This run uses the ASAP7 PDK with modified .lib files. The gates' delay, capacitance and power values were changed, so the results differ from those of the original ASAP7. The other PDK files (.lef, .gds, wire RC) are unchanged.

### config.mk
export PLATFORM = asap7
export DESIGN_NAME = operand_fetch
export DESIGN_NICKNAME = d
export VERILOG_FILES = /design/src/rtl/riscv_pkg.sv /design/src/rtl/reg_scoreboard.sv /design/src/rtl/operand_fetch.sv
export SDC_FILE = /design/constraint.sdc
export NUM_CORES = 1
export LEC_CHECK = 0
export BC_NLDM_LIB_FILES = /design/modified/asap7sc7p5t_AO_RVT_FF_nldm_211120.lib /design/modified/asap7sc7p5t_INVBUF_RVT_FF_nldm_220122.lib /design/modified/asap7sc7p5t_OA_RVT_FF_nldm_211120.lib /design/modified/asap7sc7p5t_SIMPLE_RVT_FF_nldm_211120.lib /design/modified/asap7sc7p5t_SEQ_RVT_FF_nldm_220123.lib
export BUFFER_PORTS_ARGS = -buffer_cell BUFx4_ASAP7_75t_R
export CORE_MARGIN = 1
export CORE_UTILIZATION = 35
export CORNER = BC
export CTS_CLUSTER_DIAMETER = 20
export CTS_CLUSTER_SIZE = 20
export DETAILED_ROUTE_END_ITERATION = 7
export PLACE_DENSITY_LB_ADDON = 0.05
export SLEW_MARGIN = 10
export SYNTH_ARGS = -nofsm -noshare
export SYNTH_HDL_FRONTEND = slang
export SYNTH_SLANG_ARGS = --single-unit
### constraint.sdc
# times in ps, capacitances in fF
create_clock -name clk -period 580 [get_ports clk]
set_clock_uncertainty 5 [all_clocks]
set_input_delay 58 -clock clk [delete_from_list [all_inputs] [get_ports clk]]
set_output_delay 58 -clock clk [all_outputs]
set_load 2 [all_outputs]
### src/rtl/riscv_pkg.sv
// rtl/riscv_pkg.sv - RV32 opcode, field and register-use decode helpers
// Purpose: shared opcode constants, register field positions and the
//          source/destination usage decode used by the register-read stage.
// Ports:   none (package).
package riscv_pkg;

  localparam int REG_AW = 5;

  localparam logic [6:0] OP     = 7'b0110011;
  localparam logic [6:0] OP_IMM = 7'b0010011;
  localparam logic [6:0] LOAD   = 7'b0000011;
  localparam logic [6:0] STORE  = 7'b0100011;
  localparam logic [6:0] BRANCH = 7'b1100011;
  localparam logic [6:0] JAL    = 7'b1101111;
  localparam logic [6:0] JALR   = 7'b1100111;
  localparam logic [6:0] LUI    = 7'b0110111;
  localparam logic [6:0] AUIPC  = 7'b0010111;
  localparam logic [6:0] SYSTEM = 7'b1110011;

  localparam int OPC_LSB = 0;
  localparam int RD_LSB  = 7;
  localparam int RS1_LSB = 15;
  localparam int RS2_LSB = 20;

  function automatic logic uses_rs1(input logic [6:0] opc);
    return !(opc == LUI || opc == AUIPC || opc == JAL);
  endfunction

  function automatic logic uses_rs2(input logic [6:0] opc);
    return (opc == OP || opc == STORE || opc == BRANCH);
  endfunction

  function automatic logic writes_rd(input logic [6:0] opc, input logic [REG_AW-1:0] rd);
    return (rd != '0) && !(opc == STORE || opc == BRANCH);
  endfunction

endpackage

### src/rtl/reg_scoreboard.sv
// rtl/reg_scoreboard.sv - in-flight destination register busy tracker
// Purpose: one busy bit per architectural register (x0 never busy). Bits are
//          cleared by writeback, kill and flush, and set by an accepted
//          writer; a set beats a clear of the same register in one cycle.
// Ports:   clk, rst_n           - clock, synchronous active-low reset
//          set_en/set_reg       - accepted instruction writes set_reg
//          clr_en/clr_reg       - writeback commit (also bypassed in lookups)
//          kill_en/kill_reg     - downstream discarded writer
//          flush_en/flush_reg   - flushed held writer
//          rd_addr_1/2, busy_1/2 - combinational busy lookups
module reg_scoreboard
  import riscv_pkg::*;
#(
  parameter int NREGS = 32
) (
  input  logic              clk,
  input  logic              rst_n,
  input  logic              set_en,
  input  logic [REG_AW-1:0] set_reg,
  input  logic              clr_en,
  input  logic [REG_AW-1:0] clr_reg,
  input  logic              kill_en,
  input  logic [REG_AW-1:0] kill_reg,
  input  logic              flush_en,
  input  logic [REG_AW-1:0] flush_reg,
  input  logic [REG_AW-1:0] rd_addr_1,
  input  logic [REG_AW-1:0] rd_addr_2,
  output logic              busy_1,
  output logic              busy_2
);

  logic [NREGS-1:0] busy;
  logic [NREGS-1:0] busy_nxt;

  // A register committing this cycle is not a hazard: its value is bypassed.
  assign busy_1 = busy[rd_addr_1] && !(clr_en && clr_reg == rd_addr_1);
  assign busy_2 = busy[rd_addr_2] && !(clr_en && clr_reg == rd_addr_2);

  always_comb begin
    busy_nxt = busy;
    if (clr_en)   busy_nxt[clr_reg]   = 1'b0;
    if (kill_en)  busy_nxt[kill_reg]  = 1'b0;
    if (flush_en) busy_nxt[flush_reg] = 1'b0;
    // Set applied last so a new writer survives a same-cycle clear.
    if (set_en)   busy_nxt[set_reg]   = 1'b1;
    busy_nxt[0] = 1'b0;
  end

  always_ff @(posedge clk) begin
    if (!rst_n) busy <= '0;
    else        busy <= busy_nxt;
  end

endmodule

### src/rtl/operand_fetch.sv
// rtl/operand_fetch.sv - register-read stage with bypass and RAW stall
// Purpose: accepts one instruction per cycle from fetch, reads the register
//          file, bypasses same-cycle writeback, stalls on busy sources and
//          registers instruction plus operands toward execute.
// Ports:   clk, rst_n                  - clock, synchronous active-low reset
//          in_valid/in_ready/in_instr/in_pc - fetch handshake
//          rd_reg_1/2, rd_data_1/2     - register file read ports
//          wr_en/wr_reg/wr_data        - writeback commit
//          kill_valid/kill_reg         - downstream discarded writer
//          flush                       - drop held output instruction
//          out_valid/out_ready/out_*   - execute handshake and payload
module operand_fetch
  import riscv_pkg::*;
#(
  parameter int XLEN  = 32,
  parameter int NREGS = 32
) (
  input  logic              clk,
  input  logic              rst_n,
  input  logic              in_valid,
  output logic              in_ready,
  input  logic [31:0]       in_instr,
  input  logic [31:0]       in_pc,
  output logic [4:0]        rd_reg_1,
  output logic [4:0]        rd_reg_2,
  input  logic [XLEN-1:0]   rd_data_1,
  input  logic [XLEN-1:0]   rd_data_2,
  input  logic              wr_en,
  input  logic [4:0]        wr_reg,
  input  logic [XLEN-1:0]   wr_data,
  input  logic              kill_valid,
  input  logic [4:0]        kill_reg,
  input  logic              flush,
  output logic              out_valid,
  input  logic              out_ready,
  output logic [31:0]       out_instr,
  output logic [31:0]       out_pc,
  output logic [XLEN-1:0]   out_op_1,
  output logic [XLEN-1:0]   out_op_2
);

  logic [6:0]        in_opc;
  logic [REG_AW-1:0] in_rd;
  logic [6:0]        held_opc;
  logic [REG_AW-1:0] held_rd;
  logic              busy_1;
  logic              busy_2;
  logic              hazard;
  logic              accept;
  logic              flush_clr;
  logic [XLEN-1:0]   op_1;
  logic [XLEN-1:0]   op_2;

  assign in_opc   = in_instr[OPC_LSB +: 7];
  assign in_rd    = in_instr[RD_LSB +: REG_AW];
  assign rd_reg_1 = in_instr[RS1_LSB +: REG_AW];
  assign rd_reg_2 = in_instr[RS2_LSB +: REG_AW];
  assign held_opc = out_instr[OPC_LSB +: 7];
  assign held_rd  = out_instr[RD_LSB +: REG_AW];

  assign hazard   = in_valid && ((uses_rs1(in_opc) && busy_1) ||
                                 (uses_rs2(in_opc) && busy_2));
  assign in_ready = (!out_valid || out_ready) && !hazard && !flush;
  assign accept   = in_valid && in_ready;

  // A flushed writer never reaches writeback, so release its register here.
  assign flush_clr = flush && out_valid && writes_rd(held_opc, held_rd);

  reg_scoreboard #(
    .NREGS(NREGS)
  ) u_scoreboard (
    .clk       (clk),
    .rst_n     (rst_n),
    .set_en    (accept && writes_rd(in_opc, in_rd)),
    .set_reg   (in_rd),
    .clr_en    (wr_en),
    .clr_reg   (wr_reg),
    .kill_en   (kill_valid),
    .kill_reg  (kill_reg),
    .flush_en  (flush_clr),
    .flush_reg (held_rd),
    .rd_addr_1 (rd_reg_1),
    .rd_addr_2 (rd_reg_2),
    .busy_1    (busy_1),
    .busy_2    (busy_2)
  );

  always_comb begin
    op_1 = rd_data_1;
    if (rd_reg_1 == '0)                  op_1 = '0;
    else if (wr_en && wr_reg == rd_reg_1) op_1 = wr_data;
  end

  always_comb begin
    op_2 = rd_data_2;
    if (rd_reg_2 == '0)                  op_2 = '0;
    else if (wr_en && wr_reg == rd_reg_2) op_2 = wr_data;
  end

  always_ff @(posedge clk) begin
    if (!rst_n) begin
      out_valid <= 1'b0;
      out_instr <= '0;
      out_pc    <= '0;
      out_op_1  <= '0;
      out_op_2  <= '0;
    end else if (flush) begin
      out_valid <= 1'b0;
    end else if (accept) begin
      out_valid <= 1'b1;
      out_instr <= in_instr;
      out_pc    <= in_pc;
      out_op_1  <= op_1;
      out_op_2  <= op_2;
    end else if (out_ready) begin
      out_valid <= 1'b0;
    end
  end

endmodule

### asap7_excerpts/config.mk
# From asap7/config.mk (excerpt)
# The design's config.mk overrides what is set with ?=.
export DONT_USE_CELLS          = *x1p*_ASAP7* *xp*_ASAP7*
export DONT_USE_CELLS          += SDF* ICG*
export IO_PLACER_H             ?= M4
export IO_PLACER_V             ?= M5
export PLACE_DENSITY ?= 0.60
export MIN_ROUTING_LAYER       ?= M2
export MIN_CLK_ROUTING_LAYER   ?= M4
export MAX_ROUTING_LAYER       ?= M7
### asap7_excerpts/tech.lef
# From asap7/lef/asap7_tech_1x_201209.lef (excerpt)
LAYER M1
  TYPE ROUTING ;
  DIRECTION VERTICAL ;
  PITCH 0.036 ;
  WIDTH 0.018 ;
END M1
LAYER M2
  TYPE ROUTING ;
  DIRECTION HORIZONTAL ;
  WIDTH 0.018 ;
  PITCH 0.045 0.036 ;
END M2
LAYER M3
  TYPE ROUTING ;
  DIRECTION VERTICAL ;
  PITCH 0.036 ;
  WIDTH 0.018 ;
END M3
LAYER M4
  TYPE ROUTING ;
  DIRECTION HORIZONTAL ;
  PITCH 0.048 ;
  WIDTH 0.024 ;
END M4
LAYER M5
  TYPE ROUTING ;
  DIRECTION VERTICAL ;
  PITCH 0.048 ;
  WIDTH 0.024 ;
END M5
LAYER M6
  TYPE ROUTING ;
  DIRECTION HORIZONTAL ;
  PITCH 0.064 ;
  WIDTH 0.032 ;
END M6
LAYER M7
  TYPE ROUTING ;
  DIRECTION VERTICAL ;
  PITCH 0.064 ;
  WIDTH 0.032 ;
  TYPE ROUTING ;
  DIRECTION VERTICAL ;
END M7
# From asap7/lef/asap7sc7p5t_28_R_1x_220121a.lef (excerpt)
SITE asap7sc7p5t
  CLASS CORE ;
  SIZE 0.054 BY 0.270 ;
END asap7sc7p5t
### asap7_excerpts/setRC.tcl
# From asap7/setRC.tcl (excerpt)
# Resistance in kohm and capacitance in fF, per um of wire. Final timing uses extracted values instead.
set_layer_rc -layer M2 -resistance 4.62311E-02 -capacitance 1.84542E-01
set_layer_rc -layer M3 -resistance 3.63251E-02 -capacitance 1.53955E-01
set_layer_rc -layer M4 -resistance 2.03083E-02 -capacitance 1.89434E-01
set_layer_rc -layer M5 -resistance 1.93005E-02 -capacitance 1.71593E-01
set_layer_rc -layer M6 -resistance 1.18619E-02 -capacitance 1.76146E-01
set_layer_rc -layer M7 -resistance 1.25311E-02 -capacitance 1.47030E-01
set_wire_rc -signal -resistance 3.23151E-02 -capacitance 1.73323E-01
set_wire_rc -clock -resistance 5.13971E-02 -capacitance 1.44549E-01
### asap7_excerpts/modified/cells.lib
/* Modified .lib (not the original ASAP7 values) */
/* Excerpt of the modified library that the flow read. It holds, for a selection of cell families,
   the type with the most total area after synthesis of run 1. It also covers part of the worst
   setup path after synthesis of run 1. Delay tables are given for some arcs of that path, cut to
   the rows and columns near its slews and loads. Of an arc's conditions, only those that set its
   delay on the path are kept. The other tables are samples, cut to their first index points. Units
   and nominal conditions, the same in each file, are given once. Other cells, attributes and tables
   are omitted. */
/* /design/modified/asap7sc7p5t_AO_RVT_FF_nldm_211120.lib (modified) */
library (asap7sc7p5t_AO_RVT_FF_nldm_211120) {
  delay_model : table_lookup;
  capacitive_load_unit (1,ff);
  leakage_power_unit : "1pW";
  time_unit : "1ps";
  voltage_unit : "1V";
  input_threshold_pct_fall : 50;
  input_threshold_pct_rise : 50;
  nom_voltage : 0.77;
  output_threshold_pct_fall : 50;
  output_threshold_pct_rise : 50;
  slew_lower_threshold_pct_fall : 10;
  slew_lower_threshold_pct_rise : 10;
  slew_upper_threshold_pct_fall : 90;
  slew_upper_threshold_pct_rise : 90;
  lu_table_template (delay_template_7x7_x1) {
    variable_1 : input_net_transition;
    variable_2 : total_output_net_capacitance;
  }
  cell (AO21x1_ASAP7_75t_R) {
    area : 0.08748;
    pin (Y) {
      direction : output;
      function : "(A1 * A2) + (B)";
      timing () {
        related_pin : "A1";
        timing_sense : positive_unate;
        timing_type : combinational;
        cell_fall (delay_template_7x7_x1) {
          index_1 ("5, 10");
          index_2 ("0.72, 1.44, 2.88");
          values ( \
            "17.2511, 19.8937, 24.4712", \
            "19.057, 21.6981, 26.2814" \
          );
        }
      }
    }
    pin (A1) {
      direction : input;
      capacitance : 0.626208;
      rise_capacitance : 0.626208;
      fall_capacitance : 0.617713;
    }
    pin (A2) {
      direction : input;
      capacitance : 0.640515;
      rise_capacitance : 0.640515;
      fall_capacitance : 0.640341;
    }
    pin (B) {
      direction : input;
      capacitance : 0.640808;
      rise_capacitance : 0.633086;
      fall_capacitance : 0.640808;
    }
  }
  cell (AOI21x1_ASAP7_75t_R) {
    area : 0.11664;
    leakage_power () {
      value : 97.759;
    }
    pin (Y) {
      direction : output;
      function : "(!A1 * !B) + (!A2 * !B)";
    }
    pin (A1) {
      direction : input;
      capacitance : 1.25219;
      rise_capacitance : 1.23551;
      fall_capacitance : 1.25219;
    }
    pin (A2) {
      direction : input;
      capacitance : 1.10067;
      rise_capacitance : 1.09973;
      fall_capacitance : 1.10067;
    }
    pin (B) {
      direction : input;
      capacitance : 1.25404;
      rise_capacitance : 1.25404;
      fall_capacitance : 1.25152;
    }
  }
}
/* /design/modified/asap7sc7p5t_INVBUF_RVT_FF_nldm_220122.lib (modified) */
library (asap7sc7p5t_INVBUF_RVT_FF_nldm_211120) {
  lu_table_template (delay_template_7x7_x1) {
    variable_1 : input_net_transition;
    variable_2 : total_output_net_capacitance;
  }
  cell (BUFx2_ASAP7_75t_R) {
    area : 0.0729;
    leakage_power () {
      value : 124.379;
    }
    pin (Y) {
      direction : output;
      function : "A";
      timing () {
        related_pin : "A";
        timing_sense : positive_unate;
        timing_type : combinational;
        cell_fall (delay_template_7x7_x1) {
          index_1 ("10, 20");
          index_2 ("2.88, 5.76");
          values ( \
            "18.1074, 22.0829", \
            "21.3984, 25.3767" \
          );
        }
      }
    }
    pin (A) {
      direction : input;
      capacitance : 0.542419;
      rise_capacitance : 0.542419;
      fall_capacitance : 0.542104;
    }
  }
  cell (BUFx6f_ASAP7_75t_R) {
    area : 0.1458;
    pin (Y) {
      direction : output;
      function : "A";
      timing () {
        related_pin : "A";
        timing_sense : positive_unate;
        timing_type : combinational;
        cell_rise (delay_template_7x7_x1) {
          index_1 ("5, 10");
          index_2 ("5.76, 11.52");
          values ( \
            "13.5222, 16.6066", \
            "15.1676, 18.2252" \
          );
        }
        cell_fall (delay_template_7x7_x1) {
          index_1 ("10, 20, 40");
          index_2 ("5.76, 11.52");
          values ( \
            "15.7333, 18.6323", \
            "18.9889, 21.8348", \
            "23.7195, 26.6973" \
          );
        }
      }
    }
    pin (A) {
      direction : input;
      capacitance : 1.25317;
      rise_capacitance : 1.25317;
      fall_capacitance : 1.24984;
    }
  }
  cell (INVx1_ASAP7_75t_R) {
    area : 0.04374;
    leakage_power () {
      value : 54.4691;
    }
    pin (Y) {
      direction : output;
      function : "!A";
    }
    pin (A) {
      direction : input;
      capacitance : 0.50595;
      rise_capacitance : 0.505922;
      fall_capacitance : 0.50595;
    }
  }
  cell (INVx3_ASAP7_75t_R) {
    area : 0.0729;
    pin (Y) {
      direction : output;
      function : "!A";
      timing () {
        related_pin : "A";
        timing_sense : negative_unate;
        timing_type : combinational;
        cell_fall (delay_template_7x7_x1) {
          index_1 ("5, 10");
          index_2 ("1.44, 2.88, 5.76");
          values ( \
            "3.19622, 4.17748, 6.00447", \
            "3.95538, 5.24358, 7.28914" \
          );
        }
      }
    }
    pin (A) {
      direction : input;
      capacitance : 1.44999;
      rise_capacitance : 1.44942;
      fall_capacitance : 1.44999;
    }
  }
}
/* /design/modified/asap7sc7p5t_OA_RVT_FF_nldm_211120.lib (modified) */
library (asap7sc7p5t_OA_RVT_FF_nldm_211120) {
  lu_table_template (delay_template_7x7_x1) {
    variable_1 : input_net_transition;
    variable_2 : total_output_net_capacitance;
  }
  power_lut_template (power_template_7x7_x1) {
    variable_1 : input_transition_time;
    variable_2 : total_output_net_capacitance;
  }
  cell (OA211x2_ASAP7_75t_R) {
    area : 0.11664;
    leakage_power () {
      value : 234.023;
    }
    pin (Y) {
      direction : output;
      function : "(A1 * B * C) + (A2 * B * C)";
      timing () {
        related_pin : "B";
        timing_sense : positive_unate;
        timing_type : combinational;
        when : "(A1 * A2 * C)";
        cell_fall (delay_template_7x7_x1) {
          index_1 ("5, 10, 20");
          index_2 ("2.88, 5.76");
          values ( \
            "22.4753, 26.0881", \
            "23.7238, 27.3448", \
            "26.1979, 29.8204" \
          );
        }
      }
      internal_power () {
        related_pin : "C";
        when : "(!A1 * A2 * B)";
        rise_power (power_template_7x7_x1) {
          index_1 ("5, 10");
          index_2 ("1.44, 2.88");
          values ( \
            "0.309595, 0.317688", \
            "0.306724, 0.314543" \
          );
        }
      }
    }
    pin (A1) {
      direction : input;
      capacitance : 0.546578;
      rise_capacitance : 0.542005;
      fall_capacitance : 0.546578;
    }
    pin (A2) {
      direction : input;
      capacitance : 0.576123;
      rise_capacitance : 0.575768;
      fall_capacitance : 0.576123;
    }
    pin (B) {
      direction : input;
      capacitance : 0.441387;
      rise_capacitance : 0.441387;
      fall_capacitance : 0.434594;
    }
    pin (C) {
      direction : input;
      capacitance : 0.451734;
      rise_capacitance : 0.451734;
      fall_capacitance : 0.443533;
    }
  }
  cell (OA33x2_ASAP7_75t_R) {
    area : 0.1458;
    pin (Y) {
      direction : output;
      function : "(A1 * B1) + (A1 * B2) + (A1 * B3) + (A2 * B1) + (A2 * B2) + (A2 * B3) + (A3 * B1) + (A3 * B2) + (A3 * B3)";
      timing () {
        related_pin : "B1";
        timing_sense : positive_unate;
        timing_type : combinational;
        when : "(A1 * !A2 * !A3 * !B2 * !B3)";
        cell_fall (delay_template_7x7_x1) {
          index_1 ("5, 10");
          index_2 ("1.44, 2.88");
          values ( \
            "20.6252, 23.2383", \
            "21.2547, 23.8599" \
          );
        }
      }
    }
    pin (A1) {
      direction : input;
      capacitance : 0.584316;
      rise_capacitance : 0.5834;
      fall_capacitance : 0.584316;
    }
    pin (A2) {
      direction : input;
      capacitance : 0.554901;
      rise_capacitance : 0.553623;
      fall_capacitance : 0.554901;
    }
    pin (A3) {
      direction : input;
      capacitance : 0.619677;
      rise_capacitance : 0.619677;
      fall_capacitance : 0.612423;
    }
    pin (B1) {
      direction : input;
      capacitance : 0.618965;
      rise_capacitance : 0.611327;
      fall_capacitance : 0.618965;
    }
    pin (B2) {
      direction : input;
      capacitance : 0.599346;
      rise_capacitance : 0.591645;
      fall_capacitance : 0.599346;
    }
    pin (B3) {
      direction : input;
      capacitance : 0.655373;
      rise_capacitance : 0.655373;
      fall_capacitance : 0.655058;
    }
  }
}
/* /design/modified/asap7sc7p5t_SIMPLE_RVT_FF_nldm_211120.lib (modified) */
library (asap7sc7p5t_SIMPLE_RVT_FF_nldm_250407) {
  lu_table_template (delay_template_7x7) {
    variable_1 : input_net_transition;
    variable_2 : total_output_net_capacitance;
  }
  power_lut_template (power_template_7x7) {
    variable_1 : input_transition_time;
    variable_2 : total_output_net_capacitance;
  }
  cell (AND2x2_ASAP7_75t_R) {
    area : 0.08748;
    cell_leakage_power : 111.495;
    leakage_power () {
      value : 111.495;
    }
    pin (Y) {
      direction : output;
      function : "(A * B)";
      timing () {
        related_pin : "A";
        timing_sense : positive_unate;
        timing_type : combinational;
        cell_rise (delay_template_7x7) {
          index_1 ("5, 10");
          index_2 ("1.44, 2.88, 5.76");
          values ( \
            "10.8483, 12.7058, 15.9101", \
            "11.5723, 13.4281, 16.6282" \
          );
        }
      }
    }
    pin (A) {
      direction : input;
      capacitance : 0.458077;
      rise_capacitance : 0.458077;
      fall_capacitance : 0.448931;
    }
    pin (B) {
      direction : input;
      capacitance : 0.467379;
      rise_capacitance : 0.466673;
      fall_capacitance : 0.467379;
    }
  }
  cell (NAND2x1_ASAP7_75t_R) {
    area : 0.08748;
    cell_leakage_power : 141.664;
    leakage_power () {
      value : 141.664;
    }
    pin (Y) {
      direction : output;
      function : "(!A) + (!B)";
      timing () {
        related_pin : "A";
        timing_sense : negative_unate;
        timing_type : combinational;
        cell_rise (delay_template_7x7) {
          index_1 ("5, 10");
          index_2 ("0.72, 1.44, 2.88");
          values ( \
            "9.77122, 12.2941, 17.1981", \
            "11.8364, 14.3743, 19.3118" \
          );
        }
      }
      internal_power () {
        related_pin : "B";
        rise_power (power_template_7x7) {
          index_1 ("5, 10, 20");
          index_2 ("0.72, 1.44, 2.88");
          values ( \
            "0.305611, 0.334131, 0.360227", \
            "0.278735, 0.303479, 0.332261", \
            "0.269234, 0.284037, 0.303896" \
          );
        }
      }
    }
    pin (A) {
      direction : input;
      capacitance : 0.971082;
      rise_capacitance : 0.971082;
      fall_capacitance : 0.940779;
    }
    pin (B) {
      direction : input;
      capacitance : 0.972495;
      rise_capacitance : 0.971046;
      fall_capacitance : 0.972495;
    }
  }
  cell (NOR2x1_ASAP7_75t_R) {
    area : 0.08748;
    cell_leakage_power : 103.214;
    leakage_power () {
      value : 103.214;
    }
    pin (Y) {
      direction : output;
      function : "(!A * !B)";
      timing () {
        related_pin : "A";
        timing_sense : negative_unate;
        timing_type : combinational;
        cell_rise (delay_template_7x7) {
          index_1 ("5, 10");
          index_2 ("0.72, 1.44, 2.88");
          values ( \
            "6.58985, 8.42458, 12.0131", \
            "7.77353, 9.66682, 13.2732" \
          );
        }
      }
    }
    pin (A) {
      direction : input;
      capacitance : 0.958707;
      rise_capacitance : 0.92642;
      fall_capacitance : 0.958707;
    }
    pin (B) {
      direction : input;
      capacitance : 0.971687;
      rise_capacitance : 0.971687;
      fall_capacitance : 0.969962;
    }
  }
  cell (OR5x1_ASAP7_75t_R) {
    area : 0.11664;
    cell_leakage_power : 84.7025;
    leakage_power () {
      value : 84.7025;
    }
    pin (Y) {
      direction : output;
      function : "(A) + (B) + (C) + (D) + (E)";
      timing () {
        related_pin : "A";
        timing_sense : positive_unate;
        timing_type : combinational;
        cell_rise (delay_template_7x7) {
          index_1 ("5, 10");
          index_2 ("0.72, 1.44, 2.88");
          values ( \
            "9.72632, 11.4641, 14.6176", \
            "10.9588, 12.6963, 15.8574" \
          );
        }
      }
    }
    pin (A) {
      direction : input;
      capacitance : 0.397138;
      rise_capacitance : 0.397138;
      fall_capacitance : 0.395805;
    }
    pin (B) {
      direction : input;
      capacitance : 0.365735;
      rise_capacitance : 0.357759;
      fall_capacitance : 0.365735;
    }
    pin (C) {
      direction : input;
      capacitance : 0.364332;
      rise_capacitance : 0.355969;
      fall_capacitance : 0.364332;
    }
    pin (D) {
      direction : input;
      capacitance : 0.364616;
      rise_capacitance : 0.355604;
      fall_capacitance : 0.364616;
    }
    pin (E) {
      direction : input;
      capacitance : 0.393154;
      rise_capacitance : 0.383568;
      fall_capacitance : 0.393154;
    }
  }
  cell (XNOR2x2_ASAP7_75t_R) {
    area : 0.16038;
    cell_leakage_power : 163.627;
    leakage_power () {
      value : 163.627;
    }
    pin (Y) {
      direction : output;
      function : "(A * B) + (!A * !B)";
      timing () {
        related_pin : "A";
        timing_sense : non_unate;
        timing_type : combinational;
        cell_rise (delay_template_7x7) {
          index_1 ("5, 10");
          index_2 ("1.44, 2.88");
          values ( \
            "18.8691, 20.9325", \
            "19.9205, 21.9888" \
          );
        }
      }
    }
    pin (A) {
      direction : input;
      capacitance : 1.04977;
      rise_capacitance : 1.04356;
      fall_capacitance : 1.04977;
    }
    pin (B) {
      direction : input;
      capacitance : 0.98391;
      rise_capacitance : 0.98391;
      fall_capacitance : 0.89067;
    }
  }
}
/* /design/modified/asap7sc7p5t_SEQ_RVT_FF_nldm_220123.lib (modified) */
library (asap7sc7p5t_SEQ_RVT_FF_nldm_220123) {
  lu_table_template (delay_template_7x7) {
    variable_1 : input_net_transition;
    variable_2 : total_output_net_capacitance;
  }
  power_lut_template (passive_power_template_7x1) {
    variable_1 : input_transition_time;
  }
  cell (DFFHQNx1_ASAP7_75t_R) {
    area : 0.2916;
    leakage_power () {
      value : 247.145;
    }
    pin (QN) {
      direction : output;
      function : "IQN";
      timing () {
        related_pin : "CLK";
        timing_sense : non_unate;
        timing_type : rising_edge;
        cell_rise (delay_template_7x7) {
          index_1 ("5, 10, 20");
          index_2 ("0.72, 1.44, 2.88");
          values ( \
            "27.679, 30.4107, 34.877", \
            "28.9688, 31.6678, 36.1392", \
            "31.0712, 33.8045, 38.27" \
          );
        }
      }
    }
    pin (CLK) {
      direction : input;
      capacitance : 0.50113;
      rise_capacitance : 0.496751;
      fall_capacitance : 0.50113;
      internal_power () {
        when : "(!D * !QN)";
        fall_power (passive_power_template_7x1) {
          index_1 ("5, 10, 20");
          values ( \
            "0.598549, 0.593718, 0.589418" \
          );
        }
      }
    }
    pin (D) {
      direction : input;
      capacitance : 0.596496;
      rise_capacitance : 0.596496;
      fall_capacitance : 0.594486;
    }
    ff (IQN,IQNN) {
      clocked_on : "CLK";
      next_state : "!D";
    }
  }
}
The following results are with the modified .lib, not the original.
Word-level counts from Yosys, hierarchy flattened
Index checks and enable logic that the tools add are counted.
- flip-flop bits (word level): 161
- bits in latches: 0
- bits in writable memories: 0
- ROM bits: 0
- bits of input ports: 177
- output and inout bits: 140
- logic and storage cells: 100
- memories: 0
- $add $sub $neg: 0
- multipliers: 0
- divide/modulo/power cells: 0
- $lt $le $gt $ge: 10
- eq/ne operators: 10
- shift operators: 0
- multiplexer cells: 22
- bitwise operators: 9
- reductions and logical operators: 42
- operator list (kind ; count):
    2-to-1 mux 32 bit ; 8
    AND 32 bit ; 3
    NOT 32 bit ; 3
    < comparator 5 x 6 -> 1 bit, second input constant ; 6
    OR 32 bit ; 1
    equality test 7 x 6 -> 1 bit, second input constant ; 4
    equality test 7 bit, second input constant ; 3
    demux 1 bit (select 5 bit) ; 4
    greater-or-equal comparator 5 x 1 -> 1 bit, second input constant ; 4
    logical AND 1 bit ; 19
    binary-select mux 1 bit (select 5 bit) ; 2
    equality test 5 bit ; 2
    logical NOT 5 bit ; 2
    nonzero test 5 bit ; 2
    logical NOT 1 bit ; 8
    logical OR 1 bit ; 8
    2-to-1 mux 1 bit ; 8
    equality test 7 x 5 -> 1 bit, second input constant ; 1
    NOT 1 bit ; 2
    AND reduction 2 bit ; 1
    nonzero test 2 bit ; 1
    OR reduction 2 bit ; 1

Depth between registers and ports, before layout
Gate-level depths: netlist of run 1.
- depth in word-level cells: 13
- gate-level depth with buffers: 11
- depth with buffers taken out: 7

Modules after synthesis
From an unflattened synthesis of run 1, not the netlist that was laid out.
- cells, all modules: 1136
- area, all modules: 134.180 sq um
- modules (own cells, without submodules) (module ; instances ; cells each ; area each (sq um) ; sequential area each (sq um)):
    operand_fetch ; 1 ; 707 ; 88.632 ; 37.616
    reg_scoreboard ; 1 ; 429 ; 45.548 ; 9.040

Worst setup path after synthesis of run 1
Ideal clock, no wire load.
- path type: input to output
- from: input port in_instr[20]
- to: output port in_ready
- arrival: 236.7 ps
- required time: 517.0 ps
- setup slack: 280.3 ps
- cell stages on the path: 11
- path buffers: 4
- path through: BUFx6f BUFx12f INVx3 OA211x2 OA33x2 AO21x1 OA211x2 BUFx6f BUFx2 OAI21x1 OA211x2
- word-level cells in the longest chain between the ends: 10
- elaborated cells on any way between the ends: 12
- those cells by class: eq/ne (1); mux (2); reduce/logical (9)
- ends and longest elaborated chain (what ; RTL line ; text):
    start: declaration ; operand_fetch.sv:22 ; input logic [31:0] in_instr,
    branches (longest 3 deep; another with binary-select mux 1 bit (select 5 bit)) ; - ;
    logical AND 1 bit (*) ; reg_scoreboard.sv:37 ; assign busy_2 = busy[rd_addr_2] && !(clr_en && clr_reg == rd_addr_2);
    logical AND 1 bit (*) ; operand_fetch.sv:62 ; (uses_rs2(in_opc) && busy_2));
    logical OR 1 bit (*) ; operand_fetch.sv:61 ; assign hazard = in_valid && ((uses_rs1(in_opc) && busy_1) ||
    logical AND 1 bit (*) ; operand_fetch.sv:61 ;
    logical NOT 1 bit (*) ; operand_fetch.sv:63 ; assign in_ready = (!out_valid || out_ready) && !hazard && !flush;
    logical AND 1 bit (*) (2 in series) ; operand_fetch.sv:63 ;
    end: declaration ; operand_fetch.sv:21 ; output logic in_ready,
Every way passes the cells marked *. The select of a mux whose other input is x is not followed.

Worst setup path after layout of run 1
- from: input port in_instr[16]
- to: output port in_ready
- word-level cells in the longest chain between the ends: 10
- elaborated cells on any way between the ends: 12
- those cells by class: eq/ne (1); mux (2); reduce/logical (9)
- ends and longest elaborated chain (what ; RTL line ; text):
    branches (longest 3 deep; another with binary-select mux 1 bit (select 5 bit)) ; - ;
    logical AND 1 bit (*) ; reg_scoreboard.sv:36 ; assign busy_1 = busy[rd_addr_1] && !(clr_en && clr_reg == rd_addr_1);
    logical AND 1 bit (*) ; operand_fetch.sv:61 ;
    logical OR 1 bit (*) ; operand_fetch.sv:61 ;
    logical AND 1 bit (*) ; operand_fetch.sv:61 ;
    logical NOT 1 bit (*) ; operand_fetch.sv:63 ;
    logical AND 1 bit (*) (2 in series) ; operand_fetch.sv:63 ;
Marked as above.

The excerpt's cells in the synthesized netlist of run 1
- cells by type (library cell ; count ; area (sq um)):
    DFFHQNx1 ; 160 ; 46.656
    OA211x2 ; 131 ; 15.280
    NAND2x1 ; 105 ; 9.185
    INVx1 ; 191 ; 8.354
    AOI21x1 ; 65 ; 7.582
    OR5x1 ; 65 ; 7.582
    BUFx2 ; 102 ; 7.436
    AND2x2 ; 72 ; 6.299
    AO21x1 ; 35 ; 3.062
    BUFx6f ; 8 ; 1.166
    NOR2x1 ; 6 ; 0.525
    XNOR2x2 ; 3 ; 0.481
    OA33x2 ; 2 ; 0.292
    INVx3 ; 1 ; 0.073
    other types (21) ; 319 ; 34.321
    all cells ; 1265 ; 148.293

Cell delays on the worst setup path before layout of run 1
Ideal clock, no wire load.
- path type: input to output
- input arrival: 58.0 ps
- arcs (library cell ; timing arc ; edges ; slew at the input (ps) ; fanout ; load capacitance (fF) ; cell delay (ps) ; output arrival (ps)):
    BUFx6f ; A->Y ; rise->rise ; 0.0 ; 6 ; 7.35 ; 12.7 ; 70.7
    BUFx12f ; A->Y ; rise->rise ; 11.2 ; 10 ; 8.91 ; 15.3 ; 86.1
    INVx3 ; A->Y ; rise->fall ; 9.4 ; 4 ; 1.86 ; 4.2 ; 90.3
    OA211x2 ; C->Y ; fall->fall ; 4.7 ; 1 ; 0.62 ; 20.1 ; 110.4
    OA33x2 ; B1->Y ; fall->fall ; 7.2 ; 1 ; 0.62 ; 19.4 ; 129.8
    AO21x1 ; A1->Y ; fall->fall ; 7.8 ; 1 ; 0.43 ; 17.2 ; 147.0
    OA211x2 ; B->Y ; fall->fall ; 7.1 ; 4 ; 4.83 ; 25.4 ; 172.4
    BUFx6f ; A->Y ; fall->fall ; 15.5 ; 10 ; 8.96 ; 19.1 ; 191.5
    BUFx2 ; A->Y ; fall->fall ; 11.7 ; 10 ; 4.45 ; 20.8 ; 212.4
    OAI21x1 ; A2->Y ; fall->rise ; 14.9 ; 1 ; 0.44 ; 7.0 ; 219.4
    OA211x2 ; B->Y ; rise->rise ; 8.9 ; 1 ; 2.00 ; 17.3 ; 236.7
- arrival: 236.7 ps
- required time: 517.0 ps
- setup slack: 280.3 ps

The following results are with the modified .lib, not the original.
==> flow_metrics.env, run 1 <==
export IMPL_status="completed"
export IMPL_layout_commonest_cell="BUFx4"
export IMPL_postCtsSetupBuffers=0
export IMPL_detail_route_iter0_violations=368
export IMPL_drive_gt1_share_pct=41.2
export IMPL_irDropWorstVdd_mv=1.90
export IMPL_cts_buffers=17
export IMPL_root_buffer="BUFx4"
export IMPL_design_power_total_mw=1.08
export IMPL_die_area_um2=510
export IMPL_cp_end_kind="output port"
export IMPL_worstHoldPathCells=4
export IMPL_cts_tree="done"
export IMPL_period_share_pct=68.8
export IMPL_netlist_instances=1265
export IMPL_critical_path_max_fanout=66
export IMPL_clkLatencyLatePin_ps=68
export IMPL_timing_final_ws_setup_ps=181
export IMPL_r2r_slack_ps=255
export IMPL_max_clock_freq_ghz=2.51
export IMPL_weighted_congestion_at_the_end_of_routability_driven_global_placement=0.577
export IMPL_worst_r2r_cell_count=8
export IMPL_timing_worst_setup_path_type="input port to output port"
export IMPL_ff_to_ff_start="u_scoreboard.busy[29]$_SDFF_PN0_"
export IMPL_post_synthesis_area_per_instance_um2=0.117
export IMPL_setup_repair_after_global_routing_missed_its_margin="no"
export IMPL_chipWidth_um=22.6
export IMPL_cts_root_to_sink_buffers=2
export IMPL_setup_violations_final=0
export IMPL_cts_clk_slew_worst_paths_ps=14
export IMPL_grtUsagem2_pct=25.1
export IMPL_final_cell_mix="317 x BUFx4, 191 x INVx1, 160 x DFFHQNx1, 131 x OA211x2, 105 x NAND2x1"
export IMPL_ys_async_sr_fraction_pct=0
export IMPL_ff_latch_count_synth=160
export IMPL_hpwl_mm=3.42
export IMPL_drtPass1Iterations=4
export IMPL_ctsHtreeMaxLevel=4
export IMPL_ioPinCount=317
export IMPL_synthDistinctLibCells=35
export IMPL_cap_violations=0
export IMPL_critical_path_required_ps=517
export IMPL_detailroute_via_count=12800
export IMPL_grt_start_max_net_pins=126
export IMPL_worst_r2r_endpoint="out_instr[8]$_SDFFE_PN0P_"
export IMPL_static_leakage_power_nw=193
export IMPL_core_area_um2=416
export IMPL_die_height_um=22.6
export IMPL_cts_resized_gates=0
export IMPL_port_buffers=316
export IMPL_synthesis_area_um2=148
export IMPL_hold_violations=0
export IMPL_vias_in_the_first_global_route=11900
export IMPL_slew_headroom_pct=20.4
export IMPL_tritoncts_num_sinks=160
export IMPL_report_final_slew_viol_count=0
export IMPL_pwr_density_cell_nw_per_um2=5910
export IMPL_syn2layout_area_growth_pct=23.3
export IMPL_period_needed_ps=399
export IMPL_synth_seq_area_share_pct=31.5
export IMPL_synth_ff_type="DFFHQNx1"
export IMPL_critical_path_arrival_ps=336
export IMPL_global_routing_usage_on_m3_pct=20.7
export IMPL_grt_pass1_wl_mm=6.91
export IMPL_num_antenna_cells=0
export IMPL_post_drt_via_cell_ratio=7.80
export IMPL_post_place_ws_ps=167
export IMPL_setup_tns_final_ps=0
export IMPL_synth_net_count=1442
export IMPL_row_count=75
export IMPL_startpoint_type="input port"
export IMPL_post_cts_hold_buffer_count=0
export IMPL_hold_path_startpoint="rd_data_2[20]"
export IMPL_start_util_pct=35.7
export IMPL_final_net_count=1658
export IMPL_drc_errors=0
export IMPL_top_usage_layer="M2"
export IMPL_timing_hold_worst_class="input port to register"
export IMPL_route_detailed_wl_per_inst_um=2.88
export IMPL_worst_slew_pin_slew_ps=255
export IMPL_routed_wl_mm=4.74
export IMPL_gr_usage_all_layers_pct=11.0
export IMPL_drtAntennaViolNets=0
export IMPL_synth_warnings=1
export IMPL_global_route_overflow_total=0
export IMPL_m4_usage_pct=4.02
export IMPL_worstHoldEndpoint="out_op_2[20]$_SDFFE_PN0P_"
layer usage:
layer  routed length, um  vias up
M1                     -     4905
M2                  1860     6904
M3                  2160      819
M4                   471      200
M5                   244        0
M6                     0        0
M7                     0        -
report_power, final:
part	switching, mW	internal (mW)
registers	0.00624	0.368
clock network	0.182	0.260
logic	0.128	0.137
total	0.317	0.764
Yosys cell counts (all sizes together), types with 4 or more instances:
master,number,area (um2)
OR3,29,2.54
OAI21,66,7.70
AO221,5,0.729
OA211,131,15.3
AO21,35,3.06
AND3,45,3.94
OR4,73,7.45
INV,192,8.43
BUF,127,10.4
AOI21,65,7.58
OA21,37,3.78
AOI211,6,1.05
OR5,65,7.58
NAND2,105,9.19
OR2,8,0.700
XNOR2,4,0.656
DFFHQN,160,46.7
AND2,72,6.30
NOR2,6,0.525
AND4,18,1.85
AOI221,6,1.22
worst max-delay path, stage by stage:
cell	delay [ps]
BUFx4	26
INVx1	19
OA222x2	23
AND4x1	50
AOI21x1	21
OA221x2	51
OAI21x1	20
OA211x2	17
BUFx4	19
state kept, by name, summed over array words and instances, names as in the netlist:
name               cells
out_valid              1
out_op_2              32
out_pc                32
u_scoreboard.busy     31
out_instr             32
out_op_1              32
final cells by class:
cell class | count | area, um2
fill | 2239 | 233
multi-input combinational | 786 | 82.9
sequential | 160 | 46.7
timing repair buffer | 324 | 33.1
inverter | 192 | 8.43
clock buffer | 23 | 5.03
tap | 150 | 4.37
clock inverter | 9 | 2.32
logic make-up after synthesis:
kind of cell	after synthesis	synth area share [%]
xor+xnor	4	0.442
simple gates	424	27.4
buf+inv	319	12.7
compound gates	358	28.0
flops	160	31.5
through the flow:
stage          cell area [um2]  cells  utilization (%)  hold slack (ps)
3_3_place_gp               175   1612             42.2             34.8
4_1_cts                    183   1644             44.0             10.9
3_5_place_dp               175   1612             42.2             34.6
6_report                   183   1644             44.0             16.2
2_1_floorplan              148   1265                -             38.2
5_1_grt                    183   1644             44.0             10.8
worst max path at each step:
stage / from / endpoint / cells past startpoint
2_1_floorplan: in_instr[20] / in_ready / 11
3_3_place_gp: in_instr[16] / out_instr[31]$_SDFFE_PN0P_ / 9
3_5_place_dp: in_instr[16] / out_instr[30]$_SDFFE_PN0P_ / 9
4_1_cts: in_instr[16] / in_ready / 9
5_1_grt: in_instr[16] / in_ready / 9
6_report: in_instr[16] / in_ready / 9
Note: power is estimated with default switching activity, not from simulation.
==> run 2, diff against run 1 <==
==> constraint.sdc (replaced) <==
# times in ps, capacitances in fF
create_clock -name clk -period 400 [get_ports clk]
set_clock_uncertainty 5 [all_clocks]
set_input_delay 40 -clock clk [delete_from_list [all_inputs] [get_ports clk]]
set_output_delay 40 -clock clk [all_outputs]
set_load 2 [all_outputs]
The following results are with the modified .lib, not the original.
==> flow_metrics.env, run 2 (same netlist as run 1, synthesis figures left out) <==
export IMPL_status="completed"
export IMPL_setup_violations_final=0
export IMPL_slew_headroom_pct=22.4
export IMPL_period_share_pct=91.4
export IMPL_worst_slew_pin_slew_ps=248
export IMPL_cts_root_to_sink_buffers=2
export IMPL_cts_clk_slew_worst_paths_ps=15
export IMPL_layout_commonest_cell="BUFx4"
export IMPL_tritoncts_num_sinks=160
export IMPL_max_clock_freq_ghz=2.74
export IMPL_dpl_cell_area_um2=177
export IMPL_worst_hold_margin_ps=5.05
export IMPL_detail_route_iter0_violations=294
export IMPL_post_drt_via_cell_ratio=7.60
export IMPL_worst_r2r_cell_count=8
export IMPL_report_final_slew_viol_count=0
export IMPL_vias_in_the_first_global_route=12300
export IMPL_cts_tree="done"
export IMPL_routed_wl_mm=4.82
export IMPL_weighted_congestion_at_the_end_of_routability_driven_global_placement=0.581
export IMPL_drtPass1Iterations=4
export IMPL_worstHoldPathCells=4
export IMPL_period_needed_ps=366
export IMPL_cts_buffers=17
export IMPL_startpoint_type="register"
export IMPL_die_height_um=22.6
export IMPL_final_net_count=1786
export IMPL_core_area_um2=416
export IMPL_grt_start_max_net_pins=129
export IMPL_drive_gt1_share_pct=45.8
export IMPL_critical_path_arrival_ps=321
export IMPL_drc_errors=0
export IMPL_cp_end_kind="output port"
export IMPL_postCtsSetupBuffers=0
export IMPL_root_buffer="BUFx4"
export IMPL_critical_path_required_ps=355
export IMPL_syn2layout_area_growth_pct=30.0
export IMPL_timing_worst_setup_path_type="register to output port"
export IMPL_start_util_pct=35.7
export IMPL_hpwl_mm=3.46
export IMPL_port_buffers=316
export IMPL_grt_pass1_wl_mm=7.07
export IMPL_pwr_density_cell_nw_per_um2=8070
export IMPL_cap_violations=0
export IMPL_route_detailed_wl_per_inst_um=2.72
export IMPL_drtAntennaViolNets=0
export IMPL_ioPinCount=317
export IMPL_setup_repair_after_global_routing_missed_its_margin="no"
export IMPL_die_area_um2=510
export IMPL_hold_violations=0
export IMPL_gr_usage_all_layers_pct=11.2
export IMPL_ctsHtreeMaxLevel=4
export IMPL_clkLatencyLatePin_ps=68
export IMPL_setup_tns_final_ps=0
export IMPL_global_route_overflow_total=0
export IMPL_static_leakage_power_nw=202
export IMPL_final_cell_mix="317 x BUFx4, 192 x INVx1, 160 x DFFHQNx1, 131 x OA211x2, 117 x BUFx2"
export IMPL_row_count=75
export IMPL_detailroute_via_count=13500
export IMPL_num_antenna_cells=0
export IMPL_critical_path_max_fanout=127
export IMPL_post_route_cell_area_um2=193
export IMPL_chipWidth_um=22.6
export IMPL_irDropWorstVdd_mv=3.76
export IMPL_timing_hold_worst_class="input port to register"
export IMPL_design_power_total_mw=1.56
run 2: per-stage QoR:
step | util [%] | worst slack (ps) | std cells
6_report | 46.4 | 34.4 | 1772
5_1_grt | 46.4 | 27.0 | 1772
4_1_cts | 46.4 | 40.4 | 1772
3_5_place_dp | 42.6 | 74.2 | 1623
3_3_place_gp | 42.6 | 73.6 | 1623
2_1_floorplan | - | 136 | 1265
run 2: path summary, 6_finish.rpt:
check / startpoint / slack [ps] / endpoint
worst min-delay path: rd_data_1[2] / 5 / out_op_1[2]$_SDFFE_PN0P_
worst max register to register: u_scoreboard.busy[22]$_SDFF_PN0_ / 91 / out_pc[27]$_SDFFE_PN0P_
worst max-delay path: u_scoreboard.busy[31]$_SDFF_PN0_ / 34 / in_ready
worst min register to register: out_pc[9]$_SDFFE_PN0P_ / 35 / out_pc[9]$_SDFFE_PN0P_
run 2: report_power, final:
group	total, mW	internal, mW	switching [mW]	leakage, nW
clock	0.598	0.337	0.261	7.88
sequential	0.543	0.534	0.00897	43.0
combinational	0.416	0.221	0.194	151
run 2: final cells by class:
| type | count | area (um2) |
|---|---|---|
| fillers | 2218 | 223 |
| multi-input cells | 786 | 82.9 |
| flip-flops and latches | 160 | 46.7 |
| repair buffers | 452 | 43.3 |
| inverters | 192 | 8.43 |
| well taps | 150 | 4.37 |
| clock buffers | 20 | 4.36 |
| clock inverters | 12 | 2.77 |
run 2: critical path: stages, from the launching register on:
cell and delay (ps):
DFFHQNx1 40, NAND2x1 10, OA211x2 21, OA33x2 22
AO21x1 18, OA211x2 26, BUFx6f 28, OAI21x1 17
OA211x2 17, BUFx4 19
run 2: routing by layer:
layer	wire length, um	track usage (%)
M7	0	0
M6	0	0
M5	220	3.74
M4	447	3.34
M3	2250	22.0
M2	1900	25.7
run 2: timing repair:
item,in CTS,in global routing
hold buffers,117,0
gates resized for setup,0,0
endpoints found under the hold margin,120,0
endpoints found under the setup margin,0,0
==> run 3, diff against run 2 <==
--- a/config.mk
+++ b/config.mk
@@ -5,6 +5,7 @@
 export SDC_FILE = /design/constraint.sdc
 export NUM_CORES = 1
 export LEC_CHECK = 0
+export ABC_AREA = 1
 export BC_NLDM_LIB_FILES = /design/modified/asap7sc7p5t_AO_RVT_FF_nldm_211120.lib /design/modified/asap7sc7p5t_INVBUF_RVT_FF_nldm_220122.lib /design/modified/asap7sc7p5t_OA_RVT_FF_nldm_211120.lib /design/modified/asap7sc7p5t_SIMPLE_RVT_FF_nldm_211120.lib /design/modified/asap7sc7p5t_SEQ_RVT_FF_nldm_220123.lib
 export BUFFER_PORTS_ARGS = -buffer_cell BUFx4_ASAP7_75t_R
 export CORE_MARGIN = 1
The following results are with the modified .lib, not the original.
==> flow_metrics.env, run 3 <==
export IMPL_status="completed"
export IMPL_postCtsSetupBuffers=0
export IMPL_detail_route_iter0_violations=253
export IMPL_filler_cell_count=2332
export IMPL_worst_r2r_cell_count=11
export IMPL_slowest_delay_ps=39
export IMPL_synthesis_area_um2=155
export IMPL_ff_to_ff_start="u_scoreboard.busy[26]$_SDFF_PN0_"
export IMPL_synth_net_count=1542
export IMPL_drive_gt1_share_pct=52.9
export IMPL_worstPathCellList="INVx1 -> OAI21x1 -> NOR2x1 -> OAI21x1 -> AND3x1 -> INVx1 -> OAI21x1 -> OAI22x1 -> AOI21x1 -> BUFx4"
export IMPL_weighted_congestion_at_the_end_of_routability_driven_global_placement=0.581
export IMPL_cts_root_to_sink_buffers=2
export IMPL_synth_warnings=1
export IMPL_synthDistinctLibCells=28
export IMPL_grt_pass1_wl_mm=6.80
export IMPL_num_antenna_cells=0
export IMPL_detailroute_via_count=12900
export IMPL_pwr_density_cell_nw_per_um2=7690
export IMPL_chipWidth_um=23.0
export IMPL_main_combinational_cell_family_by_area_after_synthesis="simple AND/OR/NAND/NOR gates"
export IMPL_critical_path_max_fanout=3
export IMPL_drtPass1Iterations=4
export IMPL_gr_usage_all_layers_pct=10.4
export IMPL_multiInputGateArea_um2=87.8
export IMPL_critPathTopFamily="compound AO/OA/AOI/OAI gates"
export IMPL_cts_buffers=17
export IMPL_report_final_slew_viol_count=0
export IMPL_layout_commonest_cell="BUFx4"
export IMPL_port_buffers=316
export IMPL_die_height_um=23.0
export IMPL_synth_top_cells_by_count="243 x OA21x2, 204 x NOR2x1, 200 x INVx1, 167 x AND2x2, 160 x DFFHQNx1"
export IMPL_cts_clk_slew_worst_paths_ps=14
export IMPL_drc_errors=0
export IMPL_worstHoldPathCells=4
export IMPL_synth_seq_area_share_pct=30.2
export IMPL_final_cell_mix="317 x BUFx4, 243 x OA21x2, 204 x NOR2x1, 200 x INVx1, 167 x AND2x2"
export IMPL_cpMostUsedCell="OAI21x1"
export IMPL_cp_end_kind="output port"
export IMPL_core_area_um2=436
export IMPL_critical_path_arrival_ps=224
export IMPL_period_needed_ps=269
export IMPL_post_synthesis_area_per_instance_um2=0.113
export IMPL_hold_path_startpoint="in_instr[2]"
export IMPL_slew_headroom_pct=37.5
export IMPL_ff_latch_count_synth=160
export IMPL_routed_wl_mm=4.59
export IMPL_setup_repair_after_global_routing_missed_its_margin="no"
export IMPL_yosys_top_cells_area="DFFHQNx1 30%, OA21x2 16%, NOR2x1 12%"
export IMPL_die_area_um2=530
export IMPL_cp_num_buf_inv=3
export IMPL_setup_tns_final_ps=0
export IMPL_design_power_total_mw=1.53
export IMPL_simple_gate_fraction_of_synth_area_pct=28.2
export IMPL_post_drt_via_cell_ratio=6.75
export IMPL_critical_path_required_ps=355
export IMPL_startpoint_type="register"
export IMPL_global_route_overflow_total=0
export IMPL_layout_area_seq_um2=46.7
export IMPL_ctsHtreeMaxLevel=4
export IMPL_static_leakage_power_nw=216
export IMPL_ys_async_sr_fraction_pct=0
export IMPL_netlist_instances=1365
export IMPL_max_clock_freq_ghz=3.71
export IMPL_clkLatencyLatePin_ps=71
export IMPL_critPathSlowestCell="DFFHQNx1"
export IMPL_synth_largest_area_cell="DFFHQNx1"
export IMPL_final_core_util_pct=45.8
export IMPL_drtAntennaViolNets=0
export IMPL_synth_xor_area_share_pct=1.04
export IMPL_period_share_pct=67.4
export IMPL_row_count=77
export IMPL_tritoncts_num_sinks=160
export IMPL_hold_violations=0
export IMPL_worst_slew_pin_slew_ps=200
export IMPL_setup_violations_final=0
export IMPL_route_detailed_wl_per_inst_um=2.40
export IMPL_cts_tree="done"
export IMPL_start_util_pct=35.5
export IMPL_netlist_area_leader_share_pct=30.2
export IMPL_worst_r2r_endpoint="out_instr[7]$_SDFFE_PN0P_"
export IMPL_post_cts_hold_buffer_count=96
export IMPL_final_net_count=1928
export IMPL_timing_hold_worst_class="input port to register"
export IMPL_hpwl_mm=3.39
export IMPL_worstHoldEndpoint="out_instr[2]$_SDFFE_PN0P_"
export IMPL_yosysMostFrequentCell="OA21x2"
export IMPL_irDropWorstVdd_mv=4.51
export IMPL_synth_compound_gate_area_share_pct=27.5
export IMPL_syn2layout_area_growth_pct=29.1
export IMPL_cts_resized_gates=0
export IMPL_cap_violations=0
export IMPL_vias_in_the_first_global_route=11800
export IMPL_root_buffer="BUFx4"
export IMPL_synth_ff_type="DFFHQNx1"
export IMPL_ioPinCount=317
export IMPL_timing_worst_setup_path_type="register to output port"
export IMPL_yosys_area_share_adder_pct=0
export IMPL_r2r_slack_ps=145
export IMPL_grt_start_max_net_pins=67
==> run 3: cell types whose count changed after synthesis, sizes merged, moves of 14 or more <==
cell / delta
BUF: -18
OR5: -39
AOI21: -58
OAI21: +22
OA21: +206
OA211: -131
AND2: +95
AO221: +14
OR4: -69
NAND2: -91
NOR2: +198
OR3: -23
==> run 3: logic make-up (layout without fill, tap and decap cells) <==
logic type / Yosys count / after routing
compound gates: 397 / 397
xor+xnor: 10 / 10
buf+inv: 312 / 710
flops: 160 / 160
simple gates: 486 / 486
==> run 3: worst max path at each step <==
stage	startpoint	end	slack [ps]	cells after the start
after floorplan	in_instr[20]	out_instr[24]$_SDFFE_PN0P_	168	13
after global placement	in_instr[20]	out_instr[7]$_SDFFE_PN0P_	95	13
after detailed placement	in_instr[20]	out_instr[7]$_SDFFE_PN0P_	94	13
after CTS	u_scoreboard.busy[21]$_SDFF_PN0_	in_ready	125	10
after global routing	u_scoreboard.busy[21]$_SDFF_PN0_	in_ready	114	10
final	u_scoreboard.busy[22]$_SDFF_PN0_	in_ready	131	10
==> run 3: through the flow <==
step,hold slack (ps),instances,instance area [um2],worst slack (ps)
6_report,6.98,1917,200,131
2_1_floorplan,35.3,1365,155,168
3_3_place_gp,36.6,1739,182,94.9
3_5_place_dp,36.6,1739,182,93.6
5_1_grt,0.0868,1917,200,114
4_1_cts,0.0894,1866,196,125
==> run 3: where the power goes <==
part           switching, mW  internal, mW
Clock                  0.263         0.339
Combinational          0.164         0.228
Sequential            0.0160         0.524
Total                  0.444          1.09
==> run 3: final cells by class <==
cell class / instances / share of cell area [%]
clock buffers: 20 / 2.18
clock inverters: 11 / 1.48
repair buffers: 476 / 22.2
inverters: 203 / 4.47
flip-flops and latches: 160 / 23.4
multi-input cells: 893 / 44.0
well taps: 154 / 2.25
==> run 3: worst register-to-register path, delay by kind of cell (launching register included) <==
kind | cells | stage delay (ps)
buf+inv | 2 | 38
flops | 1 | 38
compound gates | 4 | 38
simple gates | 5 | 133
==> run 3: metal layers <==
layer / share of wire (%) / routed length, um / GRT usage [%]
M7: 0 / 0 / 0
M6: 0 / 0 / 0
M5: 4.2 / 193 / 3.53
M4: 9.3 / 426 / 4.37
M3: 44 / 2040 / 18.9
M2: 42 / 1940 / 24.7
